===== src/rtl/mage_stream_dma_ch.sv =====
// mage_stream_dma_ch: memory-side master for one Mage HW-FIFO channel.
// Streams memory words into the channel FIFO, or FIFO results to memory.
module mage_stream_dma_ch #(
  parameter int DEPTH  = 4,
  parameter int ADDR_W = 32,
  parameter int LEN_W  = 16
) (
  input  logic              clk_i,
  input  logic              rst_n_i,
  input  logic              start_i,
  input  logic              dir_i,
  input  logic [ADDR_W-1:0] base_addr_i,
  input  logic [LEN_W-1:0]  len_i,
  input  logic              abort_i,
  output logic              busy_o,
  output logic              done_o,
  output logic              mem_req_o,
  output logic              mem_we_o,
  output logic [ADDR_W-1:0] mem_addr_o,
  output logic [31:0]       mem_wdata_o,
  input  logic              mem_gnt_i,
  input  logic              mem_rvalid_i,
  input  logic [31:0]       mem_rdata_i,
  output logic              fifo_push_o,
  output logic [31:0]       fifo_data_o,
  input  logic              fifo_full_i,
  output logic              fifo_pop_o,
  input  logic [31:0]       fifo_data_i,
  input  logic              fifo_empty_i
);

  localparam int PW = $clog2(DEPTH);
  localparam int CW = PW + 1;
  localparam logic [CW:0] DEPTH_C = (CW+1)'(DEPTH);

  typedef enum logic [2:0] {
    S_IDLE, S_READ, S_WRITE, S_DRAIN, S_DONE
  } state_e;

  state_e            state_q;
  logic [ADDR_W-1:0] addr_q;
  logic [LEN_W-1:0]  len_q;
  logic [LEN_W-1:0]  issued_q;
  logic [LEN_W-1:0]  pushed_q;
  logic [LEN_W-1:0]  popped_q;
  logic [LEN_W-1:0]  written_q;
  logic [LEN_W-1:0]  written_d;
  logic [CW-1:0]     outst_q;
  logic [CW-1:0]     outst_d;
  logic [CW-1:0]     cnt_q;
  logic [CW-1:0]     cnt_d;
  logic [PW-1:0]     wr_ptr_q;
  logic [PW-1:0]     rd_ptr_q;
  logic [31:0]       rbuf_q [DEPTH];
  logic [31:0]       hold_q;
  logic              hold_v_q;

  logic rd_req;
  logic wr_req;
  logic gnt;
  logic store;
  logic push;
  logic pop;

  // Handshake decisions; abort blocks FIFO traffic in its own cycle.
  always_comb begin
    rd_req = (state_q == S_READ) && (issued_q < len_q) &&
             (({1'b0, outst_q} + {1'b0, cnt_q}) < DEPTH_C);
    wr_req = (state_q == S_WRITE) && hold_v_q;
    gnt    = (rd_req || wr_req) && mem_gnt_i;
    store  = (state_q == S_READ) && mem_rvalid_i;
    push   = (state_q == S_READ) && !abort_i &&
             (cnt_q != '0) && !fifo_full_i;
    pop    = (state_q == S_WRITE) && !abort_i && !fifo_empty_i &&
             (!hold_v_q || gnt) && (popped_q < len_q);
    written_d = written_q + LEN_W'(wr_req && mem_gnt_i);
    outst_d = outst_q;
    unique case ({gnt, mem_rvalid_i})
      2'b10:   outst_d = outst_q + CW'(1);
      2'b01:   outst_d = outst_q - CW'(1);
      default: outst_d = outst_q;
    endcase
    cnt_d = cnt_q;
    unique case ({store, push})
      2'b10:   cnt_d = cnt_q + CW'(1);
      2'b01:   cnt_d = cnt_q - CW'(1);
      default: cnt_d = cnt_q;
    endcase
  end

  assign busy_o      = (state_q != S_IDLE);
  assign done_o      = (state_q == S_DONE);
  assign mem_req_o   = rd_req || wr_req;
  assign mem_we_o    = (state_q == S_WRITE);
  assign mem_addr_o  = addr_q;
  assign mem_wdata_o = hold_q;
  assign fifo_push_o = push;
  assign fifo_data_o = rbuf_q[rd_ptr_q];
  assign fifo_pop_o  = pop;

  // Transfer FSM with its counters, read buffer and write hold register.
  always_ff @(posedge clk_i or negedge rst_n_i) begin
    if (!rst_n_i) begin
      state_q   <= S_IDLE;
      addr_q    <= '0;
      len_q     <= '0;
      issued_q  <= '0;
      pushed_q  <= '0;
      popped_q  <= '0;
      written_q <= '0;
      outst_q   <= '0;
      cnt_q     <= '0;
      wr_ptr_q  <= '0;
      rd_ptr_q  <= '0;
      hold_q    <= '0;
      hold_v_q  <= 1'b0;
      for (int i = 0; i < DEPTH; i++) rbuf_q[i] <= '0;
    end else begin
      outst_q   <= outst_d;
      cnt_q     <= cnt_d;
      written_q <= written_d;
      if (gnt) addr_q <= addr_q + ADDR_W'(4);
      if (rd_req && mem_gnt_i) issued_q <= issued_q + LEN_W'(1);
      if (store) begin
        rbuf_q[wr_ptr_q] <= mem_rdata_i;
        wr_ptr_q         <= wr_ptr_q + PW'(1);
      end
      if (push) begin
        rd_ptr_q <= rd_ptr_q + PW'(1);
        pushed_q <= pushed_q + LEN_W'(1);
      end
      if (pop) begin
        hold_q   <= fifo_data_i;
        hold_v_q <= 1'b1;
        popped_q <= popped_q + LEN_W'(1);
      end else if (wr_req && mem_gnt_i) begin
        hold_v_q <= 1'b0;
      end
      unique case (state_q)
        S_IDLE: begin
          if (start_i) begin
            addr_q    <= base_addr_i;
            len_q     <= len_i;
            issued_q  <= '0;
            pushed_q  <= '0;
            popped_q  <= '0;
            written_q <= '0;
            if (len_i == '0) state_q <= S_DONE;
            else if (dir_i)  state_q <= S_WRITE;
            else             state_q <= S_READ;
          end
        end
        S_READ: begin
          if (abort_i) state_q <= S_DRAIN;
          else if (push && (pushed_q + LEN_W'(1) == len_q))
            state_q <= S_DONE;
        end
        S_WRITE: begin
          if (abort_i) state_q <= S_DRAIN;
          else if ((written_d == len_q) && (outst_d == '0))
            state_q <= S_DONE;
        end
        S_DRAIN: begin
          cnt_q    <= '0;
          wr_ptr_q <= '0;
          rd_ptr_q <= '0;
          hold_v_q <= 1'b0;
          if (outst_q == '0) state_q <= S_IDLE;
        end
        S_DONE: state_q <= S_IDLE;
        default: state_q <= S_IDLE;
      endcase
    end
  end

endmodule


===== config.mk =====
export PLATFORM = ihp-sg13g2
export DESIGN_NAME = mage_stream_dma_ch
export DESIGN_NICKNAME = d
export VERILOG_FILES = /design/src/rtl/mage_stream_dma_ch.sv
export SDC_FILE = /design/constraint.sdc
export NUM_CORES = 1
export LEC_CHECK = 0
export BUFFER_PORTS_ARGS = -buffer_cell sg13g2_buf_1
export CAP_MARGIN = 10
export CORE_UTILIZATION = 45
export DETAILED_ROUTE_END_ITERATION = 10
export GPL_TIMING_DRIVEN = 0
export HOLD_SLACK_MARGIN = 0.03
export PLACE_DENSITY = 0.71
export SLEW_MARGIN = 20
export SYNTH_ARGS = -nofsm -noshare
export SYNTH_HDL_FRONTEND = slang
export SYNTH_SLANG_ARGS = --single-unit

===== constraint.sdc =====
create_clock -name clk_i -period 2.6 [get_ports clk_i]
set_clock_uncertainty 0.05 [all_clocks]
set_input_delay 0.52 -clock clk_i [delete_from_list [all_inputs] [get_ports clk_i]]
set_output_delay 0.52 -clock clk_i [all_outputs]
set_load 0.005 [all_outputs]

# --- Yosys cells after proc, flatten, opt, wreduce, memory -nomap -nowiden ---
# Index checks and enable logic that the tools add are counted.
classes:
  add_sub_neg: 12
  mul: 0
  div_mod_pow: 0
  order_cmp: 6
  n_eq_ne: 14
  shift: 0
  n_mux: 39
  n_bitwise: 2
  reduce_logical: 35
op_table:
  columns: ["operator", "n"]
  rows:
  - ["2-to-1 mux 32 bit", 6]
  - ["2-to-1 mux 16 bit", 11]
  - ["bitwise mux 128 bit", 1]
  - ["binary-select mux 32 bit (select 2 bit)", 1]
  - ["demux 32 bit (select 2 bit)", 1]
  - ["adder 16 x 1 -> 16 bit (second input constant)", 3]
  - ["adder 32 x 3 -> 32 bit (second input constant)", 1]
  - ["equality test 16 bit", 2]
  - ["< comparator 16 bit", 2]
  - ["2-to-1 mux 3 bit", 8]
  - ["logical AND 1 bit", 17]
  - ["adder 16 x 1 -> 16 bit", 1]
  - ["logical NOT 16 bit", 1]
  - ["case mux 3 bit (2 select lines)", 2]
  - ["case mux 3 bit (4 select lines)", 1]
  - ["nonzero test 3 bit", 4]
  - ["2-to-1 mux 2 bit", 5]
  - ["logical NOT 3 bit", 3]
  - ["adder 3 x 1 -> 3 bit (second input constant)", 2]
  - ["equality test 3 x 2 -> 1 bit (second input constant)", 2]
  - [">= comparator 3 bit (second input constant)", 2]
  - ["!= test 3 x 2 -> 1 bit (second input constant)", 2]
  - ["NOT 2 -> 3 bit", 2]
  - ["subtractor 3 x 1 -> 3 bit (second input constant)", 2]
  - ["other kinds (15)", 26]
word_totals:
  regBits: 286
  latchBits: 0
  ramBits: 0
  rom_bits: 0
  in_bits: 121
  wordCells: 125
  memories: 0

# --- Depth between registers and ports, before layout ---
# Gate-level depths: netlist (run 1).
depth:
  word_depth: 12
  ltp_mapped: 13

# --- Worst setup path before layout (run 1) ---
# OpenSTA, ideal clock, no wires.
synth_timing:
  path_kind: "in2reg"
  start: "input port mem_gnt_i"
  end: "register state_q[2]"
  arrival_ns: 1.941
  required_ns: 2.427
  slack_ns: 0.486
  stages: 12
  path_buffers: 3
  path_cell_list: "buf_2 > and4_1 > and4_1 > buf_1 > and4_1 > buf_1 > xor2_1 > a21o_1 > a21oi_1 > or2_1 > or3_1 > a21oi_1"
synth_via:
  elab_chain_cells: 7
synth_rtl:
  columns: ["element", "line", "source"]
  rows:
  - ["from (decl)", "21", "input logic mem_gnt_i,"]
  - ["parallel branches: the longest is 4 deep, another holds adder 16 x 1 -> 16 bit", null, null]
  - ["logical AND 1 bit *", "160", "else if ((written_d == len_q) && (outst_d == '0))"]
  - ["!= test 3 x 2 -> 1 bit (no line) *", null, null]
  - ["AND reduction 4 bit (no line) *", null, null]
  - ["to (signal assigned)", "159", "if (abort_i) state_q <= S_DRAIN;"]
  - ["to (signal assigned)", "161", "state_q <= S_DONE;"]
  - ["to (signal assigned)", "168", "if (outst_q == '0) state_q <= S_IDLE;"]
  - ["to (decl)", "40", "state_e state_q;"]
# Every way passes the cells marked *.
# A chain may end at the register's enable or synchronous reset.

# --- Final worst setup path (run 1) ---
layout_timing:
  start: "register len_q[10]"
  end: "output port fifo_pop_o"
layout_via:
  elab_chain_cells: 8
layout_rtl:
  columns: ["element", "line", "source"]
  rows:
  - ["from (decl)", "42", "logic [LEN_W-1:0] len_q;"]
  - ["from (signal assigned)", "143", "len_q <= len_i;"]
  - ["< comparator 16 bit", "67", "rd_req = (state_q == S_READ) && (issued_q < len_q) &&"]
  - ["logical AND 1 bit (2 in a row)", "67", null]
  - ["logical OR 1 bit", "70", "gnt = (rd_req || wr_req) && mem_gnt_i;"]
  - ["logical AND 1 bit", "70", null]
  - ["logical OR 1 bit", "75", "(!hold_v_q || gnt) && (popped_q < len_q);"]
  - ["logical AND 1 bit", "74", "pop = (state_q == S_WRITE) && !abort_i && !fifo_empty_i &&"]
  - ["logical AND 1 bit *", "75", null]
  - ["to (decl)", "27", "output logic fifo_pop_o,"]
# Every way passes the cells marked *; elsewhere a longest branch is shown, timed or not.

==> run summary, run 1 <==
global-route wire length before repair = 86.5 mm
Longest Clk Path Bufs = 3
Hold Fails Final Rpt = 0
Via Count = 11500
worst min-delay path endpoint = outst_q[2]
# hold bufs at CTS = 0
fraction of layout cells with a size suffix above 1 = 0.0564
Via density = 6.54
core footprint = 0.0591 mm²
initial antenna violation count = 0
CP Buf/Inv Count = 9
Gate Count Post-Synth = 1368
die height = 280 µm
Max-cap violations = 0
Layout area overhead = 17.0%
worst hold path type = flip-flop to flip-flop
GRT Overall Usage = 0.0932
Overflow after GRT = 0
Yosys Warn Count = 1
Worst Slack Setup Final = 0.105 ns
DRT antenna net count = 0
violation count after the first detailed-routing iteration = 530
CP arrival = 1.92 ns
io pins = 223
IO Port Bufs = 220
CP peak stage delay = 0.17 ns
Crit-path slowest cell = dfrbpq_1
reg2reg end = mem_wdata_o[3]
CP endpoint kind = primary output
dpl cell area = 0.0294 mm²
Metal4 WL = 1.13 mm
ys flop type = dfrbpq_1
CP Launch Type = flip-flop
largest net degree at the start of global routing = 9
Routability Congestion = 0.561
reg-to-reg critical path startpoint = len_q[10]
Worst-path clk slew = 0.03 ns
Residual DRC = 0
highest clock rate = 401 MHz
DRT Metal2 WL = 30.7 mm
Psw = 3.96 mW
WS Path Type = flip-flop to primary output
Taps Inserted = 0
CTS tree = built
Initial Util = 0.457
fin util = 0.535
worst skew pair latency = 0.31 ns
Num CTS Buffers = 45
Gate power share = 0.248
Cell Rows = 64
Metal3 WL = 25.0 mm
Pint = 12.9 mW
fin nets = 1873
Synth Register Bits = 286
Routed WL = 56.8 mm
Max Transition Viols Final = 0
status = complete, no violations
CTS H-tree lvls = 3
drt wl/cell = 32.4 µm
Leakage = 1920 nW
vias in the first global route = 12100
Sw Ratio = 0.234
Top cell by count, worst path = buf_2
Yosys top cell area share = 0.519
DIE AREA = 0.0784 mm²
CTS root buf = buf_8
Die X = 280 µm
Syn Std Cell Area = 0.0270 mm²
DP Worst Slack = -0.531 ns
R2R depth = 18
first drt pass iteration count = 5
max-fanout violation count = 0
Slew @ Worst Pin = 0.442 ns
crit path max fanout = 8
library cells used by synthesis = 37
final instance area = 0.0316 mm²
CP Cell Sequence = buf_2 > buf_2 > inv_2 > a22oi_1 > nand3b_1 > a221oi_1 > buf_2 > nor3_2 > o21ai_1 > buf_2 > nand3_1 > buf_2 > inv_2 > buf_4 > buf_1
min Tclk post-route = 2.49 ns
Reg2Reg Setup Slack = 0.20 ns
HP Start = outst_q[2]
CP top delay family = buffers and inverters
Sink Count = 286
pwr dens = 534 mW/mm²
syn avg cell area = 19.8 µm²
largest cells by area after synthesis = dfrbpq_1 52%, mux2_1 12%, mux4_1 4.5%, xnor2_1 3.2%, xor2_1 3.0%
Final setup violation count = 0
ant diodes = 0
Slew Limit Headroom = 0.824
WP data required = 2.03 ns
peak supply drop = 8.38 mV
DP HPWL = 44.4 mm
Synth Net Count = 1489
clock network power share = 0.225
worst hold stages = 1
Final Cycle Share = 0.960
post-synth top area cell = dfrbpq_1
sequential area share after synthesis = 0.519
Seq pwr share = 0.527
-- sequential cells by signal, indices dropped and copies added, names as in the netlist, 3 cells and up --
name,flops
issued_q,16
len_q,16
mem_addr_o,32
rbuf_q,128
outst_q,3
written_q,16
mem_wdata_o,32
cnt_q,3
pushed_q,16
state_q,3
popped_q,16
-- final cells by class --
cell class / instances / area, µm²
clock buffer: 49 / 2030
inverter: 50 / 298
fill: 3118 / 27500
sequential: 286 / 14000
buffer: 111 / 991
clock inverter: 1 / 7.26
timing repair buffer: 337 / 2500
multi-input combinational: 921 / 11800
-- how the worst max path moves through the flow --
| stage | to | slack, ns | start | cells after the start |
|---|---|---|---|---|
| finish | fifo_pop_o | 0.11 | len_q[10] | 15 |
| global route | fifo_pop_o | -0.004 | len_q[2] | 13 |
| CTS | fifo_pop_o | 0.007 | len_q[4] | 15 |
| detailed placement | mem_wdata_o[2] | -0.53 | len_q[4] | 16 |
| global placement | rbuf_q[110] | -5.04 | rst_n_i | 1 |
| floorplan | state_q[2] | 0.49 | mem_gnt_i | 12 |
-- Yosys cell counts, types with 31 or more instances --
library cell / count
dfrbpq_1: 286
o21ai_1: 74
nor2b_1: 33
nor3_1: 35
buf_1: 89
nand3_1: 38
mux2_1: 180
nor2_1: 95
xor2_1: 56
inv_1: 47
a21oi_1: 37
nand4_1: 31
xnor2_1: 59
mux4_1: 32
nand2_1: 88
-- cell usage in the layout, fill, tap and decap left out, drive strengths merged, types with 10 or more instances in the layout --
master  count
buf       497
dfrbpq    286
mux2      180
nor2       95
nand2      89
o21ai      74
xnor2      59
xor2       56
inv        51
nand3      38
nor3       38
a21oi      37
nor2b      33
mux4       32
nand4      31
nand2b     23
and2       20
and4       17
nor4       17
and3       14
or4        14
or3        12
nand3b     10
-- cells by family (layout without fill, tap and decap cells) --
kind of cell / after synthesis / in the layout / synth area share
AO/OA/AOI/OAI: 137 / 137 / 0.0495
flip-flops: 286 / 286 / 0.519
XOR/XNOR: 115 / 115 / 0.0618
AND/OR/NAND/NOR: 457 / 457 / 0.158
buffers and inverters: 161 / 548 / 0.0465
multiplexers: 212 / 212 / 0.166
-- power by group through the flow --
stage | combinational (mW) | clock, mW | sequential [mW]
after floorplan | 2.70 | 0 | 8.76
after global placement | 3.86 | 0 | 9.04
after detailed placement | 4.09 | 0 | 8.96
after CTS | 4.15 | 3.82 | 8.91
after global routing | 4.58 | 3.99 | 9.04
final | 4.18 | 3.80 | 8.90
-- layer usage --
layer | share of wire | GRT usage
Metal2 | 0.54 | 0.232
Metal3 | 0.44 | 0.148
Metal4 | 0.020 | 0.000768
Metal5 | 0 | 0
-- per-stage QoR --
step	power, mW	instances	setup TNS [ns]	hold slack (ns)
final	16.9	1755	0	0.262
after global routing	17.6	1755	-0.00417	0.272
after CTS	16.9	1752	0	0.265
after detailed placement	13.0	1693	-11.84	0.258
after global placement	12.9	1588	-1393.69	0.249
after floorplan	11.5	1368	0	0.231
-- timing repair --
item	CTS	global route
pin swaps	7	6
setup endpoints to repair	41	17
gates cloned	0	0
resized for setup	8	16
setup buffers	9	3
Power figures use the tool's default switching activity.
==> inputs of run 2 (changes only) <==
--- a/config.mk
+++ b/config.mk
@@ -11,7 +11,9 @@
 export DETAILED_ROUTE_END_ITERATION = 10
 export GPL_TIMING_DRIVEN = 0
 export HOLD_SLACK_MARGIN = 0.03
+export MAX_ROUTING_LAYER = Metal4
 export PLACE_DENSITY = 0.71
+export SKIP_LAST_GASP = 1
 export SLEW_MARGIN = 20
 export SYNTH_ARGS = -nofsm -noshare
 export SYNTH_HDL_FRONTEND = slang
==> run 2 against run 1 <==
  * Design area about the same
  * Core utilization hardly changed
  * Hold slack barely moved
  * Register-to-register slack worse by 0.02 ns
  * Combinational power hardly changed
  * Non-clock buffer count did not move
  * Sequential share of layout area barely moved
  * Largest power group unchanged
  * Sequential power hardly changed
  * Via count decreased by 0.15%
  * Critical endpoint unchanged
  * Count of clock-buffer cells in the layout unchanged
  * Highest routed layer unchanged
  * Die area did not move
  * Sequential cell count unchanged
==> run summary, run 2 (same netlist as run 1, synthesis figures left out) <==
WS Path Type = flip-flop to primary output
post-route setup TNS = 0 ns (unchanged)
CTS H-tree lvls = 3 (unchanged)
Layout area overhead = 17.0% (about the same)
initial antenna violation count = 0 (unchanged)
Longest Clk Path Bufs = 3 (unchanged)
die height = 280 µm (unchanged)
first drt pass iteration count = 5 (unchanged)
most common cell after layout, fill and taps aside = buf_1
fin nets = 1873 (unchanged)
Top reg by flops = rbuf_q
CP Launch Type = flip-flop
vias in the first global route = 12200 (+0.66%)
Routed WL = 56.8 mm (about the same)
CTS root buf = buf_8
crit path max fanout = 8 (unchanged)
Sink Count = 286 (unchanged)
# hold bufs at CTS = 0 (unchanged)
min Tclk post-route = 2.50 ns (+0.00527 ns)
pwr dens = 534 mW/mm² (about the same)
violation count after the first detailed-routing iteration = 620 (+17%)
Slew @ Worst Pin = 0.427 ns (-0.0151 ns)
most frequent cells in the layout = 417 x buf_1, 286 x dfrbpq_1, 180 x mux2_1
DP Worst Slack = -0.531 ns (unchanged)
Final Cycle Share = 0.962 (+0.00203)
WP data required = 2.03 ns (about the same)
GRT Overall Usage = 0.129 (+0.0354)
largest net degree at the start of global routing = 9 (unchanged)
global-route wire length before repair = 86.6 mm (+0.20%)
dpl cell area = 0.0294 mm² (unchanged)
Max Transition Viols Final = 0 (unchanged)
highest clock rate = 400 MHz (-0.21%)
Worst Slack Setup Final = 0.0998 ns (-0.00527 ns)
CP arrival = 1.93 ns (about the same)
Taps Inserted = 0 (unchanged)
Overflow after GRT = 0 (unchanged)
DIE AREA = 0.0784 mm² (unchanged)
DRT antenna net count = 0 (unchanged)
Initial Util = 0.457 (unchanged)
io pins = 223 (unchanged)
Final setup violation count = 0 (unchanged)
Routability Congestion = 0.704 (+25%)
IO Port Bufs = 220 (unchanged)
Fillers = 3117 (-0.032%)
Cell Rows = 64 (unchanged)
WHS = 0.262 ns (+0.000104 ns)
Via density = 6.53 (-0.15%)
ant diodes = 0 (unchanged)
final instance area = 0.0316 mm² (about the same)
Worst-path clk slew = 0.03 ns (about the same)
core footprint = 0.0591 mm² (unchanged)
worst skew pair latency = 0.31 ns (about the same)
Via Count = 11500 (-0.15%)
fraction of layout cells with a size suffix above 1 = 0.0558 (-0.000570)
Max-cap violations = 0 (unchanged)
max reg flops = 128 (unchanged)
Die X = 280 µm (unchanged)
Slew Limit Headroom = 0.830 (+0.00601)
Hold Fails Final Rpt = 0 (unchanged)
RSZ-0062 raised after global routing = true
CP endpoint kind = primary output
Residual DRC = 0 (unchanged)
max-fanout violation count = 0 (unchanged)
dpl cells = 1693 (unchanged)
worst hold path type = flip-flop to flip-flop
drt wl/cell = 32.4 µm (about the same)
status = complete, no violations
DP HPWL = 44.4 mm (unchanged)
peak supply drop = 8.39 mV (about the same)
Num CTS Buffers = 45 (unchanged)
Leakage = 1920 nW (about the same)
non-filler cells in the finished layout = 1755 (unchanged)
CTS tree = built
## run 2: changes by cell type in the layout (fill, tap and decap cells not counted)
cell   change
buf_1      +1
buf_2      -1
## run 2: routing by layer
metal | wire length (µm) | track usage
Metal5 | 0 | -
Metal2 | 30800 | 0.232
Metal4 | 1090 | 0.000768
Metal3 | 25000 | 0.148
## run 2: final timing paths
kind / startpoint / to / slack, ns / cells past startpoint
max: len_q[8] / fifo_pop_o / 0.1 / 15
max reg2reg: state_q[0] / issued_q[12] / 0.18 / 12
max in group asynchronous: rst_n_i / popped_q[9] / 0.89 / 6
min: outst_q[2] / outst_q[2] / 0.26 / 1
min in group asynchronous: rst_n_i / rd_ptr_q[0] / 0.71 / 3
min reg2reg: outst_q[2] / outst_q[2] / 0.26 / 1
## run 2: what timing repair did
action                     in CTS  in global routing
setup endpoints to repair      41                 17
setup buffers                   9                  3
gates cloned                    0                  0
gates resized for setup         8                 15
pin swaps                       7                  6
## run 2: layout make-up
class / instances / area [µm²] / share of cell area
sequential: 286 / 14000 / 0.443
clock inverter: 1 / 7.26 / 0.000230
clock buffer: 49 / 2030 / 0.0641
multi-input combinational: 921 / 11800 / 0.372
timing repair buffer: 337 / 2500 / 0.0791
inverter: 50 / 298 / 0.00942
buffer: 111 / 991 / 0.0313
## run 2: worst max-delay path, stage by stage, from the launching register on
cell and delay [ns]:
dfrbpq_1 0.17, buf_4 0.10, buf_4 0.13, nand2b_1 0.09
a221oi_1 0.08, nand3b_1 0.14, a221oi_1 0.11, buf_2 0.13
nor3_2 0.04, o21ai_1 0.09, buf_2 0.13, nand3_1 0.09
buf_2 0.10, inv_2 0.05, buf_4 0.10, buf_1 0.08
## run 2: per-stage QoR
step | util | power [mW]
floorplan | - | 11.5
finish | 0.535 | 16.9
CTS | 0.533 | 16.9
global route | 0.535 | 17.6
detailed placement | 0.497 | 13.0
global placement | 0.484 | 12.9
## run 2: power breakdown
part / total [mW] / internal (mW) / switching, mW
clock network: 3.80 / 2.48 / 1.31
registers: 8.91 / 8.27 / 0.642
logic: 4.18 / 2.18 / 2.01
==> inputs of run 3 (changes only) <==
--- a/config.mk
+++ b/config.mk
@@ -7,12 +7,12 @@
 export LEC_CHECK = 0
 export BUFFER_PORTS_ARGS = -buffer_cell sg13g2_buf_1
 export CAP_MARGIN = 10
-export CORE_UTILIZATION = 45
+export CORE_UTILIZATION = 50
 export DETAILED_ROUTE_END_ITERATION = 10
 export GPL_TIMING_DRIVEN = 0
 export HOLD_SLACK_MARGIN = 0.03
 export MAX_ROUTING_LAYER = Metal4
-export PLACE_DENSITY = 0.71
+export PLACE_DENSITY = 0.77
 export SKIP_LAST_GASP = 1
 export SLEW_MARGIN = 20
 export SYNTH_ARGS = -nofsm -noshare
==> run 3 against run 2 <==
  * Die area is 8.8% lower
  * Design area up 0.15%
  * Register-to-register slack gained 0.06 ns
  * Via count increased by 0.16%
  * Critical path depth unchanged
  * Maximum frequency down 0.96%
  * Wire length shrank 0.82%
  * Clock power about the same
  * Core utilization grew 5.7 points
  * Critical path type unchanged
  * Critical endpoint unchanged
==> run summary, run 3 (same netlist as run 1, synthesis figures left out) <==
status = complete, no violations
vias in the first global route = 12000 (-1.7%)
Sequential Area = 0.0140 mm² (unchanged)
Residual DRC = 0 (unchanged)
violation count after the first detailed-routing iteration = 568 (-8.4%)
Gate power share = 0.249 (about the same)
highest clock rate = 396 MHz (-0.96%)
CP Launch Type = flip-flop
Cell Rows = 61 (-4.7%)
Routed WL = 56.4 mm (-0.82%)
Via Count = 11500 (+0.16%)
DIE AREA = 0.0715 mm² (-8.8%)
max reg flops = 128 (unchanged)
fin nets = 1877 (+0.21%)
Fillers = 2660 (-15%)
most frequent cells in the layout = 420 x buf_1, 286 x dfrbpq_1, 180 x mux2_1
Final setup violation count = 0 (unchanged)
max-fanout violation count = 0 (unchanged)
Sink Count = 286 (unchanged)
min Tclk post-route = 2.52 ns (+0.0241 ns)
Worst Setup EP = fifo_pop_o
initial antenna violation count = 0 (unchanged)
worst skew pair latency = 0.31 ns (about the same)
Leakage = 1570 nW (-18%)
DRT antenna net count = 0 (unchanged)
CP peak stage delay = 0.18 ns (about the same)
CP startpoint = len_q[4]
DP HPWL = 43.4 mm (-2.3%)
global-route wire length before repair = 86.2 mm (-0.44%)
Slew @ Worst Pin = 0.442 ns (+0.0151 ns)
CP endpoint kind = primary output
die height = 267 µm (-4.5%)
largest net degree at the start of global routing = 9 (unchanged)
worst hold path type = flip-flop to flip-flop
ant diodes = 0 (unchanged)
core footprint = 0.0535 mm² (-9.6%)
Routability Congestion = 0.723 (+2.7%)
Pint = 12.9 mW (+0.19%)
WS Path Type = flip-flop to primary output
CP Cell Sequence = buf_4 > buf_8 > nor2b_1 > a221oi_1 > and4_1 > a221oi_1 > buf_2 > nor3_2 > o21ai_1 > buf_2 > nand3_1 > buf_2 > inv_2 > buf_4 > buf_1
CTS tree = built
Overflow after GRT = 0 (unchanged)
CTS H-tree lvls = 3 (unchanged)
Max Transition Viols Final = 0 (unchanged)
clock network power share = 0.225 (about the same)
Top cell by count, worst path = buf_2
peak supply drop = 11.2 mV (+33%)
Worst-path clk slew = 0.03 ns (about the same)
CP arrival = 1.95 ns (+0.02 ns)
Num CTS Buffers = 45 (unchanged)
Taps Inserted = 0 (unchanged)
IO Port Bufs = 220 (unchanged)
reg2reg end = issued_q[12]
drt wl/cell = 32.0 µm (-1.0%)
Seq pwr share = 0.526 (-0.002)
Crit-path slowest cell = dfrbpq_1
Hold Fails Final Rpt = 0 (unchanged)
# hold bufs at CTS = 0 (unchanged)
Die X = 267 µm (-4.5%)
Layout area overhead = 17.1%
io pins = 223 (unchanged)
reg-to-reg critical path startpoint = state_q[0]
Max-cap violations = 0 (unchanged)
Via density = 6.53 (about the same)
Top reg by flops = rbuf_q
Slew Limit Headroom = 0.824 (-0.00603)
Sw Ratio = 0.236 (+0.00151)
WP data required = 2.03 ns (about the same)
Reg2Reg Setup Slack = 0.24 ns (+0.06 ns)
crit path max fanout = 8 (unchanged)
fin util = 0.592 (+0.0574)
area of the multi-input gates = 0.0118 mm² (about the same)
post-route setup TNS = 0 ns (unchanged)
GRT Overall Usage = 0.139 (+0.0103)
most common cell after layout, fill and taps aside = buf_1
Initial Util = 0.505 (+0.0483)
CTS root buf = buf_8
fraction of layout cells with a size suffix above 1 = 0.0574 (+0.00158)
Longest Clk Path Bufs = 3 (unchanged)
Final Cycle Share = 0.971 (+0.00928)
pwr dens = 536 mW/mm² (+0.23%)
Psw = 4.00 mW (+1.0%)
R2R depth = 12 (unchanged)
first drt pass iteration count = 5 (unchanged)
-- run 3: worst max-delay path: cells and delay by family (launching register included) --
kind / cells / cell delay (ns)
flops: 1 / 0.18
compound gates: 3 / 0.31
simple gates: 4 / 0.37
buf+inv: 8 / 0.78
-- run 3: timing repair --
item	CTS	global route
setup buffers	15	4
pin swaps	7	2
endpoints found under the setup margin	39	6
resized for setup	8	19
-- run 3: worst min-delay path by stage --
stage	cells after the start	slack, ns	from	end
after floorplan	1	0.23	outst_q[2]	outst_q[2]
after global placement	2	0.25	issued_q[15]	issued_q[15]
after detailed placement	1	0.26	mem_wdata_o[26]	mem_wdata_o[26]
after CTS	1	0.27	mem_wdata_o[31]	mem_wdata_o[31]
after global routing	1	0.27	rbuf_q[41]	rbuf_q[41]
final	1	0.26	mem_wdata_o[19]	mem_wdata_o[19]
-- run 3: per-stage QoR --
step           instances  cell area, µm²  worst slack, ns  hold slack [ns]  power [mW]
6_report            1759           31700           0.0757            0.263        17.0
5_1_grt             1759           31700          -0.0521            0.273        17.6
4_1_cts             1756           31500           0.0135            0.266        16.9
3_5_place_dp        1691           29400           -0.137            0.258        13.0
3_3_place_gp        1588           28600            -4.91            0.252        12.9
2_1_floorplan       1368           27000            0.486            0.231        11.5
-- run 3: power by group through the flow --
stage,logic (mW),clock network [mW],registers (mW)
after floorplan,2.70,0,8.76
after global placement,3.84,0,9.04
after detailed placement,4.08,0,8.95
after CTS,4.16,3.83,8.92
after global routing,4.59,3.99,9.04
final,4.22,3.81,8.92
-- run 3: layer usage --
metal   GRT usage  wire (µm)  up-vias
Metal1          -          -     5823
Metal2      0.255      30400     5427
Metal3      0.157      24600      228
Metal4          0       1430        0
Metal5          -          0        -
-- run 3: final cells by class --
type,count,area share
clock buffers,49,0.0640
multi-input cells,921,0.372
repair buffers,342,0.0806
flip-flops and latches,286,0.443
inverters,50,0.00934
plain buffers,110,0.0311
clock inverters,1,0.000229
